**config.mk**
```make
export PLATFORM = asap7
export DESIGN_NAME = mem_arbiter
export DESIGN_NICKNAME = d
export VERILOG_FILES = /design/src/rtl/mem_arbiter.sv
export SDC_FILE = /design/constraint.sdc
export NUM_CORES = 1
export LEC_CHECK = 0
export CORE_MARGIN = 0.75
export CORE_UTILIZATION = 57
export CORNER = TC
export CTS_CLUSTER_DIAMETER = 40
export DETAILED_ROUTE_END_ITERATION = 6
export DONT_BUFFER_PORTS = 1
export PLACE_DENSITY = 0.75
export SLEW_MARGIN = 15
export SYNTH_ARGS = -nofsm -noshare
export SYNTH_HDL_FRONTEND = slang
export SYNTH_SLANG_ARGS = --single-unit
```
**constraint.sdc**
```tcl
# times in ps, capacitances in fF
create_clock -name clk -period 590 [get_ports clk]
set_input_delay 147.5 -clock clk [delete_from_list [all_inputs] [get_ports clk]]
set_output_delay 147.5 -clock clk [all_outputs]
set_load 5 [all_outputs]
```
**src/rtl/mem_arbiter.sv**
```systemverilog
`default_nettype none
`timescale 1ns/1ps
//==============================================================================
// Module      : mem_arbiter
// Description : Two-port round-robin arbiter in front of a single fixed-latency
//               memory. The IDLE state picks a winner and latches its request.
//               ACCESS holds the memory strobes for MEM_LAT cycles. DONE pulses
//               ack to the winner for one cycle.
// Ports       : clk, rst_b      - clock, asynchronous active-low reset
//               req, we         - per-port request level / write select
//               addr, wdata     - per-port address / write data, {port1, port0}
//               ack             - per-port one-cycle completion pulse
//               rdata           - data of the most recent completed read
//               grant, busy     - owner of the transaction in flight / activity
//               mem_read/write  - memory strobes
//               mem_addr/wdata  - memory address / write data
//               mem_rdata       - memory read data, valid on last strobe cycle
// Revision    : 1.0 - initial release
//==============================================================================
module mem_arbiter #(
    parameter int AW      = 16,
    parameter int DW      = 16,
    parameter int MEM_LAT = 2
) (
    input  logic            clk,
    input  logic            rst_b,
    input  logic [1:0]      req,
    input  logic [1:0]      we,
    input  logic [2*AW-1:0] addr,
    input  logic [2*DW-1:0] wdata,
    output logic [1:0]      ack,
    output logic [DW-1:0]   rdata,
    output logic [1:0]      grant,
    output logic            busy,
    output logic            mem_read,
    output logic            mem_write,
    output logic [AW-1:0]   mem_addr,
    output logic [DW-1:0]   mem_wdata,
    input  logic [DW-1:0]   mem_rdata
);

    typedef enum logic [1:0] {
        IDLE   = 2'd0,
        ACCESS = 2'd1,
        DONE   = 2'd2
    } state_t;

    localparam logic [3:0] LAT_LOAD = 4'(MEM_LAT);

    state_t     state;
    state_t     state_nxt;
    logic [3:0] cnt;
    logic       last_grant;   // index of the port served most recently
    logic       lat_we;
    logic       win;          // index of the port that wins in this IDLE cycle

    // On a tie, the port that was not served last wins. A lone requester
    // always wins, because req[1] is its index.
    always_comb begin
        win = 1'b0;
        if (req == 2'b11) begin
            win = ~last_grant;
        end else begin
            win = req[1];
        end
    end

    always_ff @(posedge clk or negedge rst_b) begin
        if (!rst_b) begin
            state <= IDLE;
        end else begin
            state <= state_nxt;
        end
    end

    always_comb begin
        state_nxt = state;
        case (state)
            IDLE:    if (|req) state_nxt = ACCESS;
            ACCESS:  if (cnt == 4'd1) state_nxt = DONE;
            DONE:    state_nxt = IDLE;
            default: state_nxt = IDLE;
        endcase
    end

    always_ff @(posedge clk or negedge rst_b) begin
        if (!rst_b) begin
            cnt        <= 4'd0;
            last_grant <= 1'b1;
            grant      <= 2'b00;
            lat_we     <= 1'b0;
            rdata      <= '0;
            mem_addr   <= '0;
            mem_wdata  <= '0;
        end else begin
            case (state)
                IDLE: begin
                    if (|req) begin
                        grant     <= win ? 2'b10 : 2'b01;
                        lat_we    <= we[win];
                        mem_addr  <= win ? addr[2*AW-1:AW]  : addr[AW-1:0];
                        mem_wdata <= win ? wdata[2*DW-1:DW] : wdata[DW-1:0];
                        cnt       <= LAT_LOAD;
                    end
                end
                ACCESS: begin
                    cnt <= cnt - 4'd1;
                    // Memory data is only guaranteed on the last strobe cycle.
                    if (cnt == 4'd1 && !lat_we) begin
                        rdata <= mem_rdata;
                    end
                end
                DONE: begin
                    grant      <= 2'b00;
                    last_grant <= grant[1];
                end
                default: begin
                    grant <= 2'b00;
                end
            endcase
        end
    end

    // These outputs come straight from the state so that they drop as soon
    // as reset is asserted, even in the middle of an access.
    assign busy      = (state != IDLE);
    assign mem_read  = (state == ACCESS) && !lat_we;
    assign mem_write = (state == ACCESS) &&  lat_we;
    assign ack       = (state == DONE) ? grant : 2'b00;

endmodule
`default_nettype wire

```
==> implementation parameters, run 1 <==
Parameter                              Value

Global routing
  Global routing usage summed across all routing layers ... 9.84%
  Overflow left after global routing ... 0
  Wire length of the first global-routing pass ... 1180 um
  Pin count of the biggest net entering global routing ... 59
  Vias in the first global route ... 2418

STA
  Setup slack after layout ... 177 ps
  RSZ-0062 raised after global routing ... false
  Share of the clock period used by the worst path ... 70.0%
  Timing-limited maximum frequency ... 2420 MHz
  Number of failing hold endpoints at the final stage ... 0
  Max Transition Viols Final ... 0
  Max-slew headroom ... 27.9%
  Final critical delay including setup and external delays ... 413 ps
  Final setup vio count ... 0
  Least-Margin Pin Slew ... 231 ps
  Setup TNS Final ... 0 ps
  Setup skew after layout ... 6.81 ps

Floorplanning
  Effective utilization at floorplan ... 57.9%
  Floorplan die width ... 9.72 um
  Total die area ... 94.4 um^2
  Rows ... 30
  Height of the die ... 9.72 um
  Core region area ... 66.5 um^2
  I/O pin count ... 141

Cells and area
  Number of antenna repair diodes ... 0
  Final standard cell utilization of the core ... 64.3%
  Fin cells ... 352
  Final-stage net count ... 373
  Layout cell share with drive strength beyond 1 ... 21.2%
  Synthesis-to-finish area growth ... 11.1%
  Most frequent cells in the layout ... INVx1, DFFASRHQNx1, TIEHIx1

Worst setup path
  CP Cell Sequence ... INVx1, AND3x1
  Depth of the most critical reg-to-reg path ... 5
  Beginning of the worst register-to-register path ... state[1]
  Slowest library cell on the worst path ... DFFASRHQNx1
  Critical Path Start Type ... flip-flop
  Worst Setup Path Type ... reg2out
  Max FO, Critical Path ... 19
  Required time worst endpoint ... 443 ps
  Critical Path Source ... lat_we
  Data arrival, critical path ... 266 ps
  Maximum cell stage delay along the critical path ... 122 ps
  Type of element capturing the critical path ... output port

Power and ir drop
  Leakage ... 23.1 nW
  Power per standard cell area ... 13500 nW/um^2
  Power Total ... 0.000579 W
  Peak supply drop ... 0.00226 V

Route
  Wire length per cell after detailed routing ... 2.13 um
  Total length of routed wires ... 749 um
  Number of design-rule violations left by the first detailed-router iteration ... 68
  First-pass iteration count of the detailed router ... 2
  Antenna Nets Post-Route ... 0
  Vias after detailed routing ... 2540
  DRC Markers ... 0
  Per-cell via count in the routed design ... 7.22

Clock tree
  Setup Fix Bufs, Post-CTS ... 0
  Library cell used as clock root buffer ... BUFx2
  Quantity of hold-fixing buffers added after cts ... 0
  CTS buffer count ... 9
  Clock latency on the worst-skew pair ... 62 ps
  PostCTS Resize Cnt ... 0
  CTS tree ... built
  Max Buffers Root-to-Sink ... 2
  Clock transition time at the flip-flop clock pins of the worst setup and hold paths ... 33 ps
  Number of sinks driven by the clock tree ... 58
  Max H-tree Level ... 3

Synthesis
  Fraction of registers with async set or reset after synthesis ... 100%
  Gate count of the mapped netlist ... 233
  Cell area after synthesis ... 38.5 um^2
  Number of distinct standard cells referenced by the synthesized netlist ... 24
  Warnings from Yosys ... 1
  Flip-flop cell with the highest count after synthesis ... DFFASRHQNx1
  Register bit total from synthesis ... 58
  Syn_area_per_cell ... 0.165 um^2
  Sequential fraction of the synthesis area ... 57.1%

Hold path
  Class of the tightest hold or removal check ... in2async

Placed design
  Global placement routability congestion ... 0.569
  Quantity of I/O buffers inserted on ports ... 0
  Placed instance count ... 336
  Post-DP HPWL ... 543 um
  Pre-CTS WS ... 229 ps

Flow run
  Number of max-capacitance violations reported ... 0

Status
  Result of the run ... finished, final reports clean
-- layout make-up --
type / count / area, um^2
fill: 349 / 23.7
sequential: 58 / 22.0
multi-input combinational: 99 / 12.2
inverter: 60 / 2.67
tie: 58 / 2.54
tap: 60 / 1.75
clock buffer: 13 / 1.31
clock inverter: 3 / 0.233
timing repair buffer: 1 / 0.0875
-- routing by layer --
metal | GRT usage, % | routed length (um) | share of wire [%] | up-vias
M5 | 8.47 | 106 | 14 | 0
M4 | 3.42 | 95 | 13 | 107
M1 | - | - | - | 870
M3 | 16.0 | 300 | 40 | 232
M6 | 0 | 0 | 0 | 0
M7 | 0 | 0 | 0 | -
M2 | 21.7 | 246 | 33 | 1331
-- synthesized netlist by cell type, types with 2 or more instances --
master       number  area (um^2)
AOI211x1          2        0.350
BUFx3             4        0.350
AO222x2          33         5.77
INVx1            58         2.54
BUFx2             5        0.365
OA21x2            2        0.204
DFFASRHQNx1      58         22.0
NAND2x1           5        0.437
AND2x2            3        0.262
BUFx6f            6        0.875
AND3x1           22         1.92
AO21x1           22         1.92
OR3x1             2        0.175
-- worst paths after layout --
path,endpoint,slack [ps]
max,mem_write,177
min,mem_addr[9],56
max reg2reg,mem_addr[4],264
min reg2reg,cnt[2],73
max in group asynchronous,last_grant,504
min in group clk,cnt[2],73
-- per-stage QoR --
stage | hold WS [ps] | instance area [um^2]
after floorplan | 70.9 | 41.0
after global placement | 73.9 | 41.2
after detailed placement | 75.0 | 41.2
after CTS | 54.8 | 42.8
after global routing | 48.5 | 42.8
final | 56.0 | 42.8
-- power by group --
| group | total, W | switching (W) | internal (W) |
|---|---|---|---|
| Clock | 0.0000815 | 0.0000428 | 0.0000387 |
| Sequential | 0.000221 | 0.0000282 | 0.000193 |
| Combinational | 0.000276 | 0.000182 | 0.0000934 |
| Total | 0.000579 | 0.000253 | 0.000325 |
-- worst max-delay path: cells and delay by family (launching register included) --
| kind | cells | cell delay, ps |
|---|---|---|
| and+or+nand+nor | 1 | 50 |
| DFF | 1 | 122 |
| buffers and inverters | 1 | 31 |
-- logic make-up after synthesis --
group,share of synthesized area (%)
AO/OA/AOI/OAI,22.4
AND/OR/NAND/NOR,9.28
buffers and inverters,11.1
other,0.114
flip-flops,57.1
-- sequential cells by signal, indices dropped and copies added, names as in the netlist --
signal and cells:
rdata 16, last_grant 1, mem_wdata 16, cnt 4, mem_addr 16, state 2, lat_we 1, grant 2
Note: power is estimated with default switching activity, not from simulation.
==> run 2, diff against run 1 <==
Settings changed: CORE_UTILIZATION 57 to 56, PLACE_DENSITY 0.75 to 0.77.
Clock period 590 ps to 340 ps, I/O delays scaled along.
==> run 2 against run 1 <==
Against the previous run:
- flip-flop and latch count stayed put
- register-to-register slack worse by 210 ps
- final area is 2.0% higher
- sequential power is 70% higher
- clock skew is 1.9 ps lower
- die area is 1.5% higher
- cell count is 1.4% higher
- total power is 73% higher
- global-route usage is 0.52 points higher
- core utilization is 0.89 points higher
- critical path depth stayed put
==> implementation parameters, run 2 (same netlist as run 1, synthesis figures left out) <==
Parameter                              Value

Status
  Result of the run ... finished, final reports clean (unchanged)

Worst setup path
  Critical Path Start Type ... flip-flop (unchanged)
  CP Cell Sequence ... INVx2, AND3x1 (was INVx1, AND3x1)
  Endpoint of the worst-slack reg-to-reg timing path ... mem_addr[4] (unchanged)
  Critical Path Source ... state[0] (was lat_we)
  CP bufs+invs ... 1 (unchanged)
  Largest delay contributor family on the critical path ... flip-flops (unchanged)
  Count of cell instances traversed by the critical path ... 2 (unchanged)
  Required time worst endpoint ... 255 ps (was 443 ps)
  Worst R2R Setup Slack ... 57 ps (was 264 ps)
  Slowest library cell on the worst path ... DFFASRHQNx1 (unchanged)
  End point of the critical path ... mem_read (was mem_write)
  Depth of the most critical reg-to-reg path ... 4 (was 5)
  Beginning of the worst register-to-register path ... state[1] (unchanged)
  Data arrival, critical path ... 229 ps (was 266 ps)
  Type of element capturing the critical path ... output port (unchanged)
  Maximum cell stage delay along the critical path ... 89 ps (was 122 ps)
  Worst Setup Path Type ... reg2out (unchanged)
  Max FO, Critical Path ... 7 (was 19)

Cells and area
  Most frequent cells in the layout ... INVx1, DFFASRHQNx1, TIEHIx1 (unchanged)
  Final std cell area, no fill ... 43.6 um^2 (was 42.8 um^2)
  Combined area of the multi-input logic cells ... 12.2 um^2 (unchanged)
  Area taken by flip-flops and latches ... 22.0 um^2 (unchanged)
  Number of antenna repair diodes ... 0 (unchanged)
  Synthesis-to-finish area growth ... 13.4% (was 11.1%)
  Largest registers ... mem_addr x16, mem_wdata x16, rdata x16 (unchanged)
  Final-stage net count ... 382 (was 373)
  Filler cell count ... 350 (was 349)
  Layout cell share with drive strength beyond 1 ... 22.6% (was 21.2%)

Floorplanning
  Rows ... 30 (unchanged)
  Height of the die ... 9.79 um (was 9.72 um)
  Total die area ... 95.8 um^2 (was 94.4 um^2)
  Core region area ... 66.9 um^2 (was 66.5 um^2)
  Effective utilization at floorplan ... 57.5% (was 57.9%)
  I/O pin count ... 141 (unchanged)
  Floorplan die width ... 9.79 um (was 9.72 um)

Clock tree
  Max H-tree Level ... 3 (unchanged)
  Clock transition time at the flip-flop clock pins of the worst setup and hold paths ... 27 ps (was 33 ps)
  CTS tree ... built (unchanged)
  Max Buffers Root-to-Sink ... 2 (unchanged)
  Number of sinks driven by the clock tree ... 58 (unchanged)
  Clock latency on the worst-skew pair ... 59 ps (was 62 ps)
  CTS buffer count ... 9 (unchanged)
  Library cell used as clock root buffer ... BUFx2 (unchanged)
  PostCTS Resize Cnt ... 0 (unchanged)

Global routing
  Pin count of the biggest net entering global routing ... 59 (unchanged)
  Global routing usage summed across all routing layers ... 10.4% (was 9.84%)
  Overflow left after global routing ... 0 (unchanged)
  Wire length of the first global-routing pass ... 1250 um (was 1180 um)
  Vias in the first global route ... 2566 (was 2418)

Route
  Antenna Nets Post-Route ... 0 (unchanged)
  Vias after detailed routing ... 2597 (was 2540)
  Highest layer used for signal routing ... M5 (unchanged)
  DRC Markers ... 0 (unchanged)
  Detail Route M3 WL ... 330 um (was 300 um)
  Wire length per cell after detailed routing ... 2.20 um (was 2.13 um)
  Per-cell via count in the routed design ... 7.27 (was 7.22)
  First-pass iteration count of the detailed router ... 3 (was 2)
  M4 routed WL ... 102 um (was 95 um)
  Number of design-rule violations left by the first detailed-router iteration ... 90 (was 68)
  M2 layer wirelength in the final routing ... 239 um (was 246 um)
  Total length of routed wires ... 786 um (was 749 um)

Power and ir drop
  Part of the total power dissipated in sequential elements ... 37.5% (was 38.3%)
  Internal power ... 0.000563 W (was 0.000325 W)
  Fraction of power consumed by combinational cells ... 50.5% (was 47.7%)
  Proportion of total power due to net switching ... 43.8% (about the same)
  Power Total ... 0.00100 W (was 0.000579 W)
  Peak supply drop ... 0.00389 V (was 0.00226 V)
  Power per standard cell area ... 23000 nW/um^2 (was 13500 nW/um^2)
  Part of the power in the clock network ... 12.0% (was 14.1%)
  Leakage ... 24.7 nW (was 23.1 nW)
  Net switching power figure ... 0.000438 W (was 0.000253 W)

STA
  Minimum hold slack ... 20.5 ps (was 56.0 ps)
  Max Transition Viols Final ... 0 (unchanged)
  Share of the clock period used by the worst path ... 92.5%
  RSZ-0062 raised after global routing ... false (unchanged)
  Timing-limited maximum frequency ... 3180 MHz
  Final critical delay including setup and external delays ... 314 ps
  Setup skew after layout ... 4.96 ps (was 6.81 ps)
  Max-slew headroom ... 61.3% (was 27.9%)
  Least-Margin Pin Slew ... 124 ps (was 231 ps)
  Number of failing hold endpoints at the final stage ... 0 (unchanged)
  Setup slack after layout ... 25.6 ps (was 177 ps)
  Final setup vio count ... 0 (unchanged)
  Setup TNS Final ... 0 ps (unchanged)

Flow run
  Number of max-capacitance violations reported ... 0 (unchanged)

Hold path
  Class of the tightest hold or removal check ... in2async (unchanged)

Placed design
  Pre-CTS WS ... 68.4 ps (was 229 ps)
  Quantity of I/O buffers inserted on ports ... 0 (unchanged)
  Placed Area ... 41.5 um^2 (was 41.2 um^2)
  Global placement routability congestion ... 0.554 (was 0.569)
  Post-DP HPWL ... 584 um (was 543 um)
## run 2: what timing repair did
item | in CTS | in global routing
setup buffers | 0 | 3
hold buffers | 1 | 0
hold endpoints to repair | 58 | 0
endpoints found under the setup margin | 0 | 2
## run 2: final cells by class
| type | count | area share, % |
|---|---|---|
| clock buffers | 12 | 2.71 |
| inverters | 60 | 6.11 |
| multi-input cells | 99 | 27.9 |
| tie cells | 58 | 5.81 |
| flip-flops and latches | 58 | 50.4 |
| repair buffers | 10 | 3.04 |
| well taps | 60 | 4.01 |
## run 2: worst min-delay path by stage
stage | from | end | slack [ps] | cells after the start
floorplan | rst_b | last_grant | 58 | 0
global placement | rst_b | last_grant | 64 | 0
detailed placement | rst_b | last_grant | 64 | 0
CTS | addr[11] | mem_addr[11] | 28 | 1
global route | rst_b | mem_addr[15] | 15 | 1
finish | rst_b | mem_addr[15] | 21 | 1
## run 2: power by group through the flow
stage	registers [W]	clock network, W	logic (W)
finish	0.000376	0.000120	0.000506
CTS	0.000377	0.000121	0.000500
global placement	0.000382	0	0.000491
floorplan	0.000375	0	0.000479
global route	0.000381	0.000129	0.000527
detailed placement	0.000384	0	0.000496
## run 2: metal layers
layer,vias to the layer above,track usage [%]
M6,0,0
M2,1330,21.6
M5,0,8.59
M1,884,-
M7,-,0
M3,263,18.1
M4,120,3.82
## run 2: per-stage QoR
step	instances	utilization, %
global route	357	65.2
CTS	352	63.9
detailed placement	339	62.0
finish	357	65.2
global placement	339	62.0
floorplan	290	-
==> run 3, diff against run 2 <==
Settings changed: RECOVER_POWER set to 50, SKIP_CTS_REPAIR_TIMING set to 1.
==> run 3 against run 2 <==
Against the previous run:
- combinational power is 1% lower
- highest routed layer unchanged
- core utilization is 1.3 points lower
- setup slack improved by 2.6 ps
- non-clock buffer count decreased by 2
- flip-flop and latch count unchanged
==> implementation parameters, run 3 (same netlist as run 1, synthesis figures left out) <==
Parameter                              Value

Hold path
  Hold-critical path depth ... 1
  Hold wc startpoint ... addr[1]
  Class of the tightest hold or removal check ... in2reg (was in2async)

Clock tree
  Max H-tree Level ... 3 (unchanged)
  Library cell used as clock root buffer ... BUFx2 (unchanged)
  Clock latency on the worst-skew pair ... 59 ps (about the same)
  CTS buffer count ... 9 (unchanged)
  Number of sinks driven by the clock tree ... 58 (unchanged)
  Clock transition time at the flip-flop clock pins of the worst setup and hold paths ... 28 ps (was 27 ps)
  CTS tree ... built (unchanged)
  Max Buffers Root-to-Sink ... 2 (unchanged)

STA
  Final critical delay including setup and external delays ... 312 ps (was 314 ps)
  Setup TNS Final ... 0 ps (unchanged)
  Setup skew after layout ... 4.96 ps (about the same)
  Timing-limited maximum frequency ... 3210 MHz (was 3180 MHz)
  RSZ-0062 raised after global routing ... false (unchanged)
  Setup slack after layout ... 28.2 ps (was 25.6 ps)
  Max-slew headroom ... 16.0% (was 61.3%)
  Max Transition Viols Final ... 0 (unchanged)
  Share of the clock period used by the worst path ... 91.7% (was 92.5%)
  Final setup vio count ... 0 (unchanged)
  Minimum hold slack ... 29.9 ps (was 20.5 ps)
  Least-Margin Pin Slew ... 269 ps (was 124 ps)
  Number of failing hold endpoints at the final stage ... 0 (unchanged)

Placed design
  Post-DP HPWL ... 584 um (unchanged)
  Pre-CTS WS ... 68.4 ps (unchanged)
  Placed Area ... 41.5 um^2 (unchanged)
  Quantity of I/O buffers inserted on ports ... 0 (unchanged)
  Global placement routability congestion ... 0.554 (unchanged)
  Placed instance count ... 339 (unchanged)

Worst setup path
  Max FO, Critical Path ... 18 (was 7)
  Beginning of the worst register-to-register path ... state[0] (was state[1])
  Slowest library cell on the worst path ... AND5x1 (was DFFASRHQNx1)
  CP Cell Sequence ... INVx2, AND5x1, NAND2x2, AO21x1 (was INVx2, AND3x1)
  End point of the critical path ... rdata[12] (was mem_read)
  Worst R2R Setup Slack ... 28 ps (was 57 ps)
  Critical Path Start Type ... flip-flop (unchanged)
  Depth of the most critical reg-to-reg path ... 4 (unchanged)
  Endpoint of the worst-slack reg-to-reg timing path ... rdata[12] (was mem_addr[4])
  Data arrival, critical path ... 364 ps (was 229 ps)
  Required time worst endpoint ... 392 ps (was 255 ps)
  Worst Setup Path Type ... reg2reg (was reg2out)
  Critical Path Source ... state[0] (unchanged)
  Maximum cell stage delay along the critical path ... 99 ps (was 89 ps)
  Type of element capturing the critical path ... flip-flop (was output port)

Route
  DRC Markers ... 0 (unchanged)
  Wire length per cell after detailed routing ... 2.22 um (was 2.20 um)
  First-pass iteration count of the detailed router ... 4 (was 3)
  Antenna Nets Post-Route ... 0 (unchanged)
  Vias after detailed routing ... 2605 (was 2597)
  Number of design-rule violations left by the first detailed-router iteration ... 64 (was 90)
  Per-cell via count in the routed design ... 7.34 (was 7.27)
  Total length of routed wires ... 788 um (was 786 um)

Cells and area
  Final-stage net count ... 380 (was 382)
  Largest registers ... mem_addr x16, mem_wdata x16, rdata x16 (unchanged)
  Filler cell count ... 352 (was 350)
  Number of antenna repair diodes ... 0 (unchanged)
  Combined area of the multi-input logic cells ... 12.0 um^2 (was 12.2 um^2)
  Final std cell area, no fill ... 42.8 um^2 (was 43.6 um^2)
  Area taken by flip-flops and latches ... 22.0 um^2 (unchanged)
  Fin cells ... 355 (was 357)
  Most frequent cells in the layout ... INVx1, DFFASRHQNx1, TIEHIx1 (unchanged)
  Layout cell share with drive strength beyond 1 ... 21.7% (was 22.6%)
  Synthesis-to-finish area growth ... 11.1% (was 13.4%)

Floorplanning
  Total die area ... 95.8 um^2 (unchanged)
  Effective utilization at floorplan ... 57.5% (unchanged)
  Rows ... 30 (unchanged)
  Floorplan die width ... 9.79 um (unchanged)
  I/O pin count ... 141 (unchanged)
  Core region area ... 66.9 um^2 (unchanged)
  Height of the die ... 9.79 um (unchanged)

Power and ir drop
  Peak supply drop ... 0.00381 V (was 0.00389 V)
  Power per standard cell area ... 23300 nW/um^2 (was 23000 nW/um^2)
  Leakage ... 23.5 nW (was 24.7 nW)

Flow run
  Number of max-capacitance violations reported ... 0 (unchanged)

Global routing
  Vias in the first global route ... 2575 (was 2566)
  Pin count of the biggest net entering global routing ... 59 (unchanged)
  Overflow left after global routing ... 0 (unchanged)
  Global routing usage summed across all routing layers ... 10.3% (was 10.4%)
  Wire length of the first global-routing pass ... 1250 um (about the same)

Status
  Result of the run ... finished, final reports clean (unchanged)
[run 3: cell count changes in the layout (fill, tap and decap cells not counted), sizes merged]
cell  previous run  this run
BUF             22        20
[run 3: layout make-up]
cell class | count | share of cell area, %
Inverter | 60 | 6.24
Multi-Input combinational cell | 99 | 28.0
Sequential cell | 58 | 51.4
Tie cell | 58 | 5.93
Timing Repair Buffer | 8 | 1.60
Clock buffer | 12 | 2.76
Tap cell | 60 | 4.09
[run 3: per-layer routing]
metal / vias up / wire length, um / track usage, %
M1: 880 / - / -
M2: 1346 / 244 / 21.3
M3: 260 / 334 / 18.3
M4: 119 / 97 / 3.73
M5: 0 / 111 / 8.55
M6: 0 / 0 / 0
M7: - / 0 / 0
[run 3: critical path, delay by kind of cell (launching register included)]
kind,cells,cell delay (ps)
AO/OA/AOI/OAI,1,34
flip-flops,1,87
AND/OR/NAND/NOR,2,152
buffers and inverters,1,28
[run 3: worst min-delay path by stage]
stage | end | slack [ps]
floorplan | last_grant | 58
global placement | last_grant | 64
detailed placement | last_grant | 64
CTS | mem_addr[10] | -5
global route | mem_wdata[9] | 24
finish | mem_addr[1] | 30
[run 3: stage by stage]
step,util [%],power [W]
floorplan,-,0.000854
global placement,62.0,0.000873
detailed placement,62.0,0.000879
CTS,63.7,0.000995
global route,63.9,0.00103
finish,63.9,0.000997
[run 3: where the power goes]
part           internal, W  total, W  switching [W]  leakage (nW)
sequential        0.000336  0.000375      0.0000393          9.86
combinational     0.000168  0.000501       0.000333          12.3
clock            0.0000558  0.000121      0.0000651          1.33
